$ cat src/rtl/rtx_timer_scan_pkg.sv
// Shared definitions for the retransmission timer scan block: global time and timer
// widths, RTO bounds, and the clogb2 helper.
package rtx_timer_scan_pkg;

    localparam int TIME_W  = 32;
    localparam int TIMER_W = 16;

    localparam logic [TIMER_W-1:0] RTO_LOW  = 16'd64;
    localparam logic [TIMER_W-1:0] RTO_HIGH = 16'd4000;

    // Ceiling log2, minimum 1 so a two-entry table still gets a 1-bit id.
    function automatic int clogb2(input int value);
        int v;
        int r;
        v = value - 1;
        r = 0;
        for (int i = 0; i < 32; i++) begin
            if (v > 0) begin
                r++;
                v = v >> 1;
            end
        end
        return (r < 1) ? 1 : r;
    endfunction

endpackage

$ cat src/rtl/rtx_timer_scan_entry.sv
// One flow's timer slot: active flag plus wrap-safe deadline, armed/cancelled/cleared
// by the scan top and reporting whether its deadline has been reached.
module rtx_timer_entry
    import rtx_timer_scan_pkg::*;
(
    input  logic               clk,
    input  logic               rst_n,
    input  logic [TIME_W-1:0]  now,
    input  logic               arm,
    input  logic [TIMER_W-1:0] arm_amnt,
    input  logic               cancel,
    input  logic               clear,
    output logic               expired
);

    logic                     active;
    logic [TIME_W-1:0]        deadline;
    logic signed [TIME_W-1:0] elapsed;

    always_ff @(posedge clk or negedge rst_n) begin
        if (!rst_n) begin
            active   <= 1'b0;
            deadline <= '0;
        end else if (arm) begin
            active   <= 1'b1;
            deadline <= now + TIME_W'(arm_amnt);
        end else if (cancel || clear) begin
            active <= 1'b0;
        end
    end

    // A non-negative signed distance means now is at or past the deadline, across wrap.
    assign elapsed = $signed(now - deadline);
    assign expired = active && (elapsed >= 0);

endmodule

$ cat src/rtl/rtx_timer_scan.sv
// Per-flow retransmission timer table with a round-robin expiry scan and a one-deep
// timeout event register. Optional accepted-event counter: RTX_TIMER_FIRE_CNT_EN.
module rtx_timer_scan
    import rtx_timer_scan_pkg::*;
#(
    parameter int FLOW_NUM  = 16,
    parameter int FLOW_ID_W = clogb2(FLOW_NUM)
) (
    input  logic                 clk,
    input  logic                 rst_n,
    input  logic [TIME_W-1:0]    now,
    input  logic                 arm_valid,
    input  logic [FLOW_ID_W-1:0] arm_flow_id,
    input  logic [TIMER_W-1:0]   arm_amnt,
    input  logic                 cancel_valid,
    input  logic [FLOW_ID_W-1:0] cancel_flow_id,
    output logic                 to_valid,
    output logic [FLOW_ID_W-1:0] to_flow_id,
    input  logic                 to_ready
`ifdef RTX_TIMER_FIRE_CNT_EN
    ,
    output logic [31:0]          fire_cnt
`endif
);

    logic [FLOW_NUM-1:0]  expired_vec;
    logic [FLOW_NUM-1:0]  arm_sel;
    logic [FLOW_NUM-1:0]  cancel_sel;
    logic [FLOW_NUM-1:0]  clear_sel;
    logic [FLOW_ID_W-1:0] ptr_p0;
    logic                 stall;
    logic                 ptr_touched;
    logic                 hit;

    assign stall = to_valid && !to_ready;

    // An arm or cancel aimed at the scanned flow overrides that cycle's hit.
    assign ptr_touched = (arm_valid && (arm_flow_id == ptr_p0)) ||
                         (cancel_valid && (cancel_flow_id == ptr_p0));
    assign hit         = !stall && expired_vec[ptr_p0] && !ptr_touched;

    always_comb begin
        arm_sel                 = '0;
        cancel_sel              = '0;
        clear_sel               = '0;
        arm_sel[arm_flow_id]    = arm_valid;
        cancel_sel[cancel_flow_id] = cancel_valid;
        clear_sel[ptr_p0]       = hit;
    end

    for (genvar i = 0; i < FLOW_NUM; i++) begin : g_entry
        rtx_timer_entry u_entry (
            .clk      (clk),
            .rst_n    (rst_n),
            .now      (now),
            .arm      (arm_sel[i]),
            .arm_amnt (arm_amnt),
            .cancel   (cancel_sel[i]),
            .clear    (clear_sel[i]),
            .expired  (expired_vec[i])
        );
    end

    // Stage p0: scan pointer, held while the event register is blocked.
    always_ff @(posedge clk or negedge rst_n) begin
        if (!rst_n) begin
            ptr_p0 <= '0;
        end else if (!stall) begin
            ptr_p0 <= ptr_p0 + FLOW_ID_W'(1);
        end
    end

    // Stage p1: registered timeout event; a new hit may reload on the accept cycle.
    always_ff @(posedge clk or negedge rst_n) begin
        if (!rst_n) begin
            to_valid   <= 1'b0;
            to_flow_id <= '0;
        end else if (hit) begin
            to_valid   <= 1'b1;
            to_flow_id <= ptr_p0;
        end else if (to_ready) begin
            to_valid   <= 1'b0;
        end
    end

`ifdef RTX_TIMER_FIRE_CNT_EN
    function automatic logic [31:0] sat_inc(input logic [31:0] v);
        return (v == 32'hFFFF_FFFF) ? v : v + 32'd1;
    endfunction

    always_ff @(posedge clk or negedge rst_n) begin
        if (!rst_n) begin
            fire_cnt <= '0;
        end else if (to_valid && to_ready) begin
            fire_cnt <= sat_inc(fire_cnt);
        end
    end
`endif

endmodule

$ cat config.mk
export PLATFORM = asap7
export DESIGN_NAME = rtx_timer_scan
export DESIGN_NICKNAME = d
export VERILOG_FILES = /design/src/rtl/rtx_timer_scan_pkg.sv /design/src/rtl/rtx_timer_scan_entry.sv /design/src/rtl/rtx_timer_scan.sv
export SDC_FILE = /design/constraint.sdc
export NUM_CORES = 2
export LEC_CHECK = 0
export CORE_UTILIZATION = 55
export CORNER = WC
export CTS_BUF_LIST = BUFx8_ASAP7_75t_R
export DETAILED_ROUTE_END_ITERATION = 10
export DONT_BUFFER_PORTS = 1
export HOLD_SLACK_MARGIN = 2.0
export PLACE_DENSITY_LB_ADDON = 0.2
export REMOVE_ABC_BUFFERS = 1
export SETUP_SLACK_MARGIN = 5.0
export SLEW_MARGIN = 20
export SYNTH_ARGS = -nofsm -noshare
export SYNTH_HDL_FRONTEND = slang
export SYNTH_SLANG_ARGS = --single-unit
$ cat constraint.sdc
# times in ps, capacitances in fF
create_clock -name clk -period 760 [get_ports clk]
set_input_delay 76 -clock clk [delete_from_list [all_inputs] [get_ports clk]]
set_output_delay 76 -clock clk [all_outputs]
set_load 2 [all_outputs]
$ cat asap7_excerpts/config.mk
# Some lines of asap7/config.mk
# A value set with ?= is a default, which the design's own settings replace.
export DONT_USE_CELLS          = *x1p*_ASAP7* *xp*_ASAP7*
export DONT_USE_CELLS          += SDF* ICG*
export MIN_ROUTING_LAYER       ?= M2
export MIN_CLK_ROUTING_LAYER   ?= M4
export MAX_ROUTING_LAYER       ?= M7
$ cat asap7_excerpts/tech.lef
# Some lines of asap7/lef/asap7_tech_1x_201209.lef
LAYER M1
  TYPE ROUTING ;
  DIRECTION VERTICAL ;
  PITCH 0.036 ;
  WIDTH 0.018 ;
END M1
LAYER M2
  TYPE ROUTING ;
  DIRECTION HORIZONTAL ;
  WIDTH 0.018 ;
  PITCH 0.045 0.036 ;
END M2
LAYER M3
  TYPE ROUTING ;
  DIRECTION VERTICAL ;
  PITCH 0.036 ;
  WIDTH 0.018 ;
END M3
LAYER M4
  TYPE ROUTING ;
  DIRECTION HORIZONTAL ;
  PITCH 0.048 ;
  WIDTH 0.024 ;
END M4
LAYER M5
  TYPE ROUTING ;
  DIRECTION VERTICAL ;
  PITCH 0.048 ;
  WIDTH 0.024 ;
END M5
LAYER M6
  TYPE ROUTING ;
  DIRECTION HORIZONTAL ;
  PITCH 0.064 ;
  WIDTH 0.032 ;
END M6
LAYER M7
  TYPE ROUTING ;
  DIRECTION VERTICAL ;
  PITCH 0.064 ;
  WIDTH 0.032 ;
  TYPE ROUTING ;
  DIRECTION VERTICAL ;
END M7
# Some lines of asap7/lef/asap7sc7p5t_28_R_1x_220121a.lef
SITE asap7sc7p5t
  CLASS CORE ;
  SIZE 0.054 BY 0.270 ;
END asap7sc7p5t
$ cat asap7_excerpts/setRC.tcl
# Some lines of asap7/setRC.tcl
# kohm/um and fF/um, for estimates until the routed wires are extracted.
set_layer_rc -layer M2 -resistance 4.62311E-02 -capacitance 1.84542E-01
set_layer_rc -layer M3 -resistance 3.63251E-02 -capacitance 1.53955E-01
set_layer_rc -layer M4 -resistance 2.03083E-02 -capacitance 1.89434E-01
set_layer_rc -layer M5 -resistance 1.93005E-02 -capacitance 1.71593E-01
set_layer_rc -layer M6 -resistance 1.18619E-02 -capacitance 1.76146E-01
set_layer_rc -layer M7 -resistance 1.25311E-02 -capacitance 1.47030E-01
set_wire_rc -signal -resistance 3.23151E-02 -capacitance 1.73323E-01
set_wire_rc -clock -resistance 5.13971E-02 -capacitance 1.44549E-01
$ cat asap7_excerpts/cells.lib
/* Parts of the Liberty data used for synthesis and timing (excerpt, values as in the source).
   Cells: for some kinds of gate, the type with the most instances after synthesis. Some cells of
   the worst setup path after synthesis are included. Delay tables are given for some arcs of that
   path. All files have the units and conditions of the first. Everything else is left out. */
/* asap7/lib/NLDM/asap7sc7p5t_OA_RVT_SS_nldm_211120.lib.gz */
library (asap7sc7p5t_OA_RVT_SS_nldm_211120) {
  delay_model : table_lookup;
  capacitive_load_unit (1,ff);
  leakage_power_unit : "1pW";
  time_unit : "1ps";
  voltage_unit : "1V";
  input_threshold_pct_fall : 50;
  input_threshold_pct_rise : 50;
  nom_temperature : 100;
  nom_voltage : 0.63;
  output_threshold_pct_fall : 50;
  output_threshold_pct_rise : 50;
  slew_lower_threshold_pct_fall : 10;
  slew_lower_threshold_pct_rise : 10;
  slew_upper_threshold_pct_fall : 90;
  slew_upper_threshold_pct_rise : 90;
  operating_conditions (PVT_0P63V_100C) {
    process : 1;
    temperature : 100;
    voltage : 0.63;
  }
  lu_table_template (delay_template_7x7_x1) {
    variable_1 : input_net_transition;
    variable_2 : total_output_net_capacitance;
  }
  cell (OA21x2_ASAP7_75t_R) {
    area : 0.10206;
    leakage_power () {
      value : 2495.68;
    }
    pin (Y) {
      direction : output;
      function : "(A1 * B) + (A2 * B)";
      timing () {
        related_pin : "A1";
        timing_sense : positive_unate;
        timing_type : combinational;
        cell_rise (delay_template_7x7_x1) {
          index_1 ("5, 10, 20, 40, 80, 160, 320");
          index_2 ("1.44, 2.88, 5.76, 11.52, 23.04, 46.08, 92.16");
          values ( \
            "30.1973, 35.9995, 46.1266, 65.0827, 102.224, 176.124, 323.655", \
            "31.7284, 37.5386, 47.669, 66.6202, 103.766, 177.669, 325.215", \
            "35.1807, 40.9632, 51.1013, 70.0567, 107.191, 181.087, 328.617", \
            "41.7221, 47.4843, 57.5448, 76.5011, 113.65, 187.568, 335.124", \
            "52.1148, 57.9889, 68.2096, 87.2238, 124.394, 198.317, 345.894", \
            "66.5878, 72.7347, 82.9906, 102.009, 139.286, 213.206, 360.793", \
            "86.1749, 92.9303, 103.567, 122.737, 159.909, 234.004, 381.746" \
          );
        }
      }
    }
    pin (A1) {
      direction : input;
      capacitance : 0.513005;
    }
    pin (A2) {
      direction : input;
      capacitance : 0.542924;
    }
    pin (B) {
      direction : input;
      capacitance : 0.531608;
    }
  }
}
/* asap7/lib/NLDM/asap7sc7p5t_SEQ_RVT_SS_nldm_220123.lib */
library (asap7sc7p5t_SEQ_RVT_SS_nldm_220123) {
  cell (DFFASRHQNx1_ASAP7_75t_R) {
    area : 0.37908;
    leakage_power () {
      value : 4004.39;
    }
    pin (QN) {
      direction : output;
      function : "IQN";
    }
    pin (CLK) {
      direction : input;
      capacitance : 0.433982;
    }
    pin (D) {
      direction : input;
      capacitance : 0.527811;
    }
    pin (RESETN) {
      direction : input;
      capacitance : 0.704025;
    }
    pin (SETN) {
      direction : input;
      capacitance : 1.02641;
    }
    ff (IQN,IQNN) {
      clear : "!SETN";
      clocked_on : "CLK";
      next_state : "!D";
      preset : "!RESETN";
    }
  }
}
/* asap7/lib/NLDM/asap7sc7p5t_SIMPLE_RVT_SS_nldm_211120.lib.gz */
library (asap7sc7p5t_SIMPLE_RVT_SS_nldm_211120) {
  lu_table_template (delay_template_7x7_x1) {
    variable_1 : input_net_transition;
    variable_2 : total_output_net_capacitance;
  }
  cell (NAND2x1_ASAP7_75t_R) {
    area : 0.08748;
    leakage_power () {
      value : 1019.9;
    }
    pin (Y) {
      direction : output;
      function : "(!A) + (!B)";
    }
    pin (A) {
      direction : input;
      capacitance : 0.924899;
    }
    pin (B) {
      direction : input;
      capacitance : 0.924444;
    }
  }
  cell (OR3x1_ASAP7_75t_R) {
    area : 0.08748;
    pin (Y) {
      direction : output;
      function : "(A) + (B) + (C)";
      timing () {
        related_pin : "B";
        timing_sense : positive_unate;
        timing_type : combinational;
        cell_fall (delay_template_7x7_x1) {
          index_1 ("5, 10, 20, 40, 80, 160, 320");
          index_2 ("0.72, 1.44, 2.88, 5.76, 11.52, 23.04, 46.08");
          values ( \
            "42.4077, 47.9222, 56.9502, 72.4398, 101.04, 156.972, 268.35", \
            "43.5176, 49.032, 58.0555, 73.559, 102.169, 158.074, 269.471", \
            "45.6194, 51.1394, 60.1678, 75.676, 104.29, 160.214, 271.598", \
            "49.9718, 55.5064, 64.4964, 80.0209, 108.62, 164.55, 275.939", \
            "57.4705, 63.2275, 72.5394, 88.192, 116.881, 172.776, 284.184", \
            "68.266, 74.3146, 83.9435, 100.062, 129.31, 185.488, 296.961", \
            "84.5039, 91.0734, 101.278, 117.925, 147.395, 203.894, 316.015" \
          );
        }
      }
    }
    pin (A) {
      direction : input;
      capacitance : 0.549179;
    }
    pin (B) {
      direction : input;
      capacitance : 0.510903;
    }
    pin (C) {
      direction : input;
      capacitance : 0.511424;
    }
  }
}
Yosys cells after proc, flatten, opt, wreduce, memory -nomap -nowiden:

Index checks and enable logic that the tools add are counted.

* register bits: 537
* input port bits: 61
* output and inout bits: 5
* word-level logic and storage cells: 183

* $add $sub $neg: 18
* order comparisons: 22
* equality and inequality tests: 2
* multiplexer cells: 42
* bitwise logic cells: 3
* reduce and logical (&&, ||, !) cells: 61

Operators with widths (number)
* $ge 32x1->1 const B: 16
* $sub 32x32->32: 16
* $and 16x16->16: 3
* $mux 1: 38
* $reduce_bool 2->1: 17
* $add 32x16->32: 1
* $logic_and 1x1->1: 24
* $logic_or 1x1->1: 17
* $lt 4x5->1 const B: 3
* $demux 1 s4: 3
* $ge 4x1->1 const B: 3
* $eq 4x4->1: 2
* $add 4x1->4 const B: 1
* $bmux 1 s4: 1
* $logic_not 1->1: 3

Depth between registers and ports, before layout:

* depth in word-level cells: 11
* mapped depth: 19
* mapped depth without buffers: 16

Cells and area by module:

Synthesis repeated with hierarchy kept, for this count alone.

* cells, all modules: 6356
* area total of the unflattened synthesis: 870.280 um2

By module, submodules not included
* rtx_timer_entry: times used 16, cells each 387, area an instance 53.232 um2, seq. area each 12.510 um2
* rtx_timer_scan: times used 1, cells each 164, area an instance 18.575 um2, seq. area each 3.412 um2

Least setup slack after synthesis:

OpenSTA, ideal clock, no wires.

* path kind: input to register
* from: input now[0]
* to: register g_entry[0].u_entry.deadline[13]
* library setup time: 34.1 ps
* arrival time: 834.6 ps
* data required time: 725.9 ps
* path slack: -108.8 ps
* cell stages on the path: 18
* buffers on the path: 3
* cells stage by stage: BUFx3 BUFx3 AND2x2 FAx1 INVx2 FAx1 INVx1 MAJx2 AO221x1 AO21x1 MAJx2 OA21x2 OR3x1 MAJx2 MAJx2 XOR2x2 BUFx2 OA21x2

* word-level cells in the longest chain between the ends: 1

RTL lines
* start, declared: RTL line rtx_timer_scan.sv:11 `input logic [TIME_W-1:0] now,`
* $add 32x16->32: RTL line rtx_timer_scan_entry.sv:26 `deadline <= now + TIME_W'(arm_amnt);`
* end signal, assigned: RTL line rtx_timer_scan_entry.sv:26
* end, declared: RTL line rtx_timer_scan_entry.sv:17 `logic [TIME_W-1:0] deadline;`

No other way between the ends.
A chain may end at the register's enable or synchronous reset.

Worst setup path after layout:

* from: register g_entry[6].u_entry.deadline[13]
* to: register g_entry[0].u_entry.active

* word-level cells in the longest chain between the ends: 10

RTL lines
* start, declared: RTL line rtx_timer_scan_entry.sv:17
* start signal, assigned: RTL line rtx_timer_scan_entry.sv:26
* $sub 32x32->32: RTL line rtx_timer_scan_entry.sv:33 `assign elapsed = $signed(now - deadline);`
* $ge 32x1->1: RTL line rtx_timer_scan_entry.sv:34 `assign expired = active && (elapsed >= 0);`
* $logic_and 1x1->1: RTL line rtx_timer_scan_entry.sv:34
* $bmux 1 s4: RTL line rtx_timer_scan.sv:40 `assign hit = !stall && expired_vec[ptr_p0] && !ptr_touched;`
* $mux 1 (not written as such): RTL line rtx_timer_scan.sv:40
* $logic_and 1x1->1 (2 in a row): RTL line rtx_timer_scan.sv:40
* $and 16x16->16 (no source line)
* $logic_or 1x1->1: RTL line rtx_timer_scan_entry.sv:27 `end else if (cancel || clear) begin`
* $reduce_bool 2->1 (no source line)
* end signal, assigned: RTL line rtx_timer_scan_entry.sv:22 `active <= 1'b0;`
* end signal, assigned: RTL line rtx_timer_scan_entry.sv:25 `active <= 1'b1;`
* end signal, assigned: RTL line rtx_timer_scan_entry.sv:28 `active <= 1'b0;`
* end, declared: RTL line rtx_timer_scan_entry.sv:16 `logic active;`

No other way between the ends. The select of a mux whose other input is x is not followed.

The excerpt's cells in the synthesized netlist:

Instances and area
* OA21x2: number 546, total area 55.725 um2
* NAND2x1: number 545, total area 47.677 um2
* DFFASRHQNx1: number 537, total area 203.566 um2
* OR3x1: number 40, total area 3.499 um2
* types not in the excerpt (43): number 1786, total area 203.406 um2
* all cells: number 3454, total area 513.872 um2

Slew, load and delay along the worst setup path after synthesis:

OpenSTA, ideal clock, no wires.

* path kind: input to register
* input arrival: 76.0 ps

Arc by arc
* BUFx3: timing arc A->Y, edges fall->fall, slew at the input 0.0 ps, fanout 9, output load 5.40 fF, cell delay 31.5 ps, output arrival 107.5 ps
* BUFx3: timing arc A->Y, edges fall->fall, slew at the input 25.3 ps, fanout 10, output load 7.51 fF, cell delay 44.0 ps, output arrival 151.5 ps
* AND2x2: timing arc A->Y, edges fall->fall, slew at the input 32.1 ps, fanout 1, output load 1.40 fF, cell delay 39.2 ps, output arrival 190.8 ps
* FAx1: timing arc CI->CON, edges fall->rise, slew at the input 15.5 ps, fanout 1, output load 1.11 fF, cell delay 35.9 ps, output arrival 226.7 ps
* INVx2: timing arc A->Y, edges rise->fall, slew at the input 64.5 ps, fanout 2, output load 2.28 fF, cell delay 25.0 ps, output arrival 251.7 ps
* FAx1: timing arc CI->CON, edges fall->rise, slew at the input 26.2 ps, fanout 2, output load 1.48 fF, cell delay 43.9 ps, output arrival 295.6 ps
* INVx1: timing arc A->Y, edges rise->fall, slew at the input 74.1 ps, fanout 1, output load 0.88 fF, cell delay 25.0 ps, output arrival 320.6 ps
* MAJx2: timing arc C->Y, edges fall->fall, slew at the input 26.4 ps, fanout 2, output load 1.33 fF, cell delay 46.9 ps, output arrival 367.5 ps
* AO221x1: timing arc B2->Y, edges fall->fall, slew at the input 18.6 ps, fanout 1, output load 0.51 fF, cell delay 43.6 ps, output arrival 411.1 ps
* AO21x1: timing arc A1->Y, edges fall->fall, slew at the input 17.1 ps, fanout 3, output load 2.30 fF, cell delay 42.5 ps, output arrival 453.6 ps
* MAJx2: timing arc C->Y, edges fall->fall, slew at the input 30.2 ps, fanout 2, output load 1.42 fF, cell delay 48.2 ps, output arrival 501.8 ps
* OA21x2: timing arc A2->Y, edges fall->fall, slew at the input 19.4 ps, fanout 1, output load 0.51 fF, cell delay 36.7 ps, output arrival 538.4 ps
* OR3x1: timing arc B->Y, edges fall->fall, slew at the input 13.3 ps, fanout 2, output load 1.77 fF, cell delay 51.8 ps, output arrival 590.3 ps
* MAJx2: timing arc C->Y, edges fall->fall, slew at the input 29.3 ps, fanout 1, output load 0.88 fF, cell delay 45.9 ps, output arrival 636.2 ps
* MAJx2: timing arc C->Y, edges fall->fall, slew at the input 16.4 ps, fanout 3, output load 2.55 fF, cell delay 48.7 ps, output arrival 684.9 ps
* XOR2x2: timing arc B->Y, edges fall->rise, slew at the input 24.7 ps, fanout 7, output load 3.61 fF, cell delay 63.4 ps, output arrival 748.3 ps
* BUFx2: timing arc A->Y, edges rise->rise, slew at the input 34.6 ps, fanout 10, output load 5.12 fF, cell delay 47.7 ps, output arrival 796.0 ps
* OA21x2: timing arc A1->Y, edges rise->rise, slew at the input 42.1 ps, fanout 1, output load 0.53 fF, cell delay 38.6 ps, output arrival 834.6 ps

* arrival time: 834.6 ps
* data required time: 725.9 ps
* path slack: -108.8 ps

==> impl_metrics.json <==
{
  "status": "complete, no violations",
  "gp_congestion": 0.5808,
  "cp.required_ps": 877,
  "area_delta_synth_final_pct": 8.004,
  "yosys_warnings": 1,
  "fillers": 4877,
  "drt_pass1_iterations": 5,
  "drive_above_1_share_pct": 37.58,
  "max_stage_delay_ps": 103,
  "power.leakage_nw": 5081,
  "clk_latency_ps": 132,
  "rr_worst_depth": 12,
  "regArea_um2": 203.6,
  "setup_viol": 0,
  "max_slew_margin_pct": 18.19,
  "buffer_ports.inserted": 0,
  "cts_made_buffers": 70,
  "remaining_drc_errors": 0,
  "dr_wl_m3_um": 6171,
  "fin_skew_ps": 9.912,
  "worst_ir_drop_vdd_mv": 1.746,
  "route.vias.total": 35340,
  "ios": 66,
  "die_h_um": 32.57,
  "place_inst": 4103,
  "die_width_um": 32.57,
  "clock_path_buffers": 3,
  "placed_area_um2": 535.1,
  "crit_path_start_kind": "flip-flop",
  "finalWorstSetupSlack_ps": 9.077,
  "hpwlAfterDp_um": 7725,
  "wl_um": 11790,
  "worst_path_dominant_cell_family": "compound AO/OA/AOI/OAI gates",
  "maxCapViolCount": 0,
  "crit_chain": "XNOR2x2 > OR5x1 > OR5x1 > OA211x2 > OAI21x1 > AO21x1 > XNOR2x2 > OA33x2 > AO21x1 > AND4x2 > OR3x1 > OA21x2",
  "path_class": "flip-flop to flip-flop",
  "hold_viol_final": 0,
  "stdcell_count": 4238,
  "wl_m2_um": 4078,
  "async_reset_ff_share_pct": 100.0,
  "ant_nets": 0,
  "critPathBufInv": 0,
  "synth_area_um2": 513.9,
  "start_util_pct": 55.70,
  "arrival_ps": 868,
  "cp_max_fo": 8,
  "synth_flop_cell": "DFFASRHQNx1",
  "reg2reg_slack_ps": 9,
  "clk_pin_slew_ps": 22,
  "syn_area_per_cell_um2": 0.1488,
  "postLayoutCellArea_um2": 555.0,
  "num_rows": 112,
  "period_share_pct": 98.81,
  "viasPerCell": 8.340,
  "multi_input_comb_area_um2": 284.7,
  "dieArea_mm2": 0.001061,
  "power-per-cell-area_mw_per_mm2": 4602,
  "cts_tree": "built",
  "grt_max_degree": 175,
  "tns_ps": 0,
  "clock-sinks": 537,
  "yosysSeqAreaShare_pct": 39.61,
  "min_path_type": "input pin to asynchronous set/reset pin",
  "grt_pass1_wl_um": 17510,
  "grt-ovfl-total": 0,
  "fmax_mhz": 1332,
  "cp_num_cells": 12,
  "cts-root-buf": "BUFx8",
  "ys_types": 47,
  "drt_iter0_drc": 945,
  "r2r_start": "g_entry[6].u_entry.deadline[13]$_DFFE_PN0P_",
  "n_antenna_cell": 0,
  "nets": 3974,
  "synthCells": 3454,
  "ys_ff_latch": 537,
  "dp_slack_ps": -30.17,
  "wl_per_cell_um": 2.783,
  "rsz0062_at_grt": "true",
  "wl_m4_um": 1327,
  "coreArea_um2": 922.6,
  "total_power_mw": 2.554,
  "worstMarginPinSlew_ps": 261.8,
  "maxSlewViolCount": 0,
  "grt_usage_pct": 13.03,
  "crit_start": "g_entry[6].u_entry.deadline[13]$_DFFE_PN0P_",
  "fin_crit_ps": 750.9,
  "grt_pass1_vias": 30180,
  "htreeDepth": 3,
  "cpMaxStageDelayCell": "DFFASRHQNx1",
  "crit_path_end_kind": "flip-flop"
}
==> synthesized netlist by cell type (all sizes together) (38+ instances only) <==
cell	n	area [um^2]
DFFASRHQN	537	203.6
OR3	40	3.499
XOR2	202	32.40
OA211	142	16.56
NAND2	545	47.68
BUF	291	23.14
AO21	137	12.00
AOI21	52	6.065
INV	54	2.420
OA21	546	55.72
AND3	51	4.461
MAJ	74	9.710
NOR2	120	10.50
AO22	84	11.04
AND2	92	8.048
XNOR2	132	21.30
OR4	52	5.307
AO221	57	8.311
OAI21	40	4.666
OR2	38	3.324
==> report_power, final <==
part	total, mW	internal [mW]	leakage, nW	switching, mW
sequential	1.06	0.866	1470	0.188
combinational	0.948	0.581	3310	0.363
clock	0.551	0.309	304	0.241
total	2.55	1.76	5080	0.792
==> worst reg2reg max path, stage delays in order, from the launching register on <==
cell	delay, ps
DFFASRHQNx1	103
XNOR2x2	66
OR5x1	67
OR5x1	62
OA211x2	60
OAI21x1	29
AO21x1	42
XNOR2x2	59
OA33x2	62
AO21x1	34
AND4x2	41
OR3x1	67
OA21x2	46
==> cell families (layout without fill, tap and decap cells) <==
kind of cell | after synthesis | count (layout) | synth area share (%)
AO/OA/AOI/OAI | 1158 | 1158 | 25.40
AND/OR/NAND/NOR | 1003 | 1003 | 17.58
flip-flops | 537 | 537 | 39.61
buffers and inverters | 345 | 312 | 4.974
XOR/XNOR | 334 | 334 | 10.45
adder cells (fa/ha/maj) | 76 | 76 | 1.969
other | 1 | 537 | 0.008512
==> metal layers <==
layer | share of wire [%] | track usage, %
M5 | 1.8 | 1.811
M4 | 11 | 2.668
M3 | 52 | 28.10
M7 | 0 | 0
M2 | 35 | 30.80
M6 | 0 | 0
==> final cells by class <==
class	instances	share of cell area (%)
sequential	537	36.68
clock buffer	87	2.743
multi-input combinational	2571	51.30
clock inverter	31	0.3284
tie	537	4.232
tap	281	1.476
inverter	54	0.4361
timing repair buffer	140	2.808
==> worst paths after layout <==
check                                                                    end
max in group asynchronous         g_entry[7].u_entry.deadline[8]$_DFFE_PN0P_
min in group clk                      g_entry[14].u_entry.active$_DFFE_PN0P_
worst max-delay path                   g_entry[0].u_entry.active$_DFFE_PN0P_
worst min register to register                          to_valid$_DFFE_PN0P_
worst min-delay path            g_entry[12].u_entry.deadline[17]$_DFFE_PN0P_
worst max register to register         g_entry[0].u_entry.active$_DFFE_PN0P_
==> what timing repair did <==
| action | CTS | global route |
|---|---|---|
| setup endpoints to repair | 0 | 20 |
| setup buffers | 0 | 2 |
| hold endpoints to repair | 371 | 0 |
| hold buffers | 10 | 0 |
==> state kept, by name, indices dropped and copies added (netlist names) <==
register and cells:
g_entry.u_entry.active 16, g_entry.u_entry.deadline 512, ptr_p0 4, to_flow_id 4, to_valid 1
==> layout by cell type, fill, tap and decap left out, drive strengths merged, types with 4 or more instances in the layout <==
master,synthesis,final
INV,54,84
OA31,5,5
XNOR2,132,132
OA21,546,546
DFFASRHQN,537,537
AND3,51,51
OR2,38,38
AND2,92,92
AO221,57,57
AOI211,15,15
XOR2,202,202
NAND3,5,5
AOI22,34,34
OAI21,40,40
AND5,16,16
AO22,84,84
OR4,52,52
OA211,142,142
AOI21,52,52
NOR2,120,120
OR5,17,17
NAND2,545,545
TIEHI,1,537
AND4,25,25
OA22,10,10
AO21,137,137
BUF,291,227
OR3,40,40
AO211,4,4
MAJ,74,74
OAI22,21,21
==> metrics by stage <==
stage | hold slack [ps] | util (%)
floorplan | 47.75 | -
global placement | 49.73 | 57.94
detailed placement | 49.88 | 57.99
CTS | 4.299 | 59.94
global route | 2.098 | 60.15
finish | 5.296 | 60.15
No activity file was read; power rests on OpenSTA's default activity.
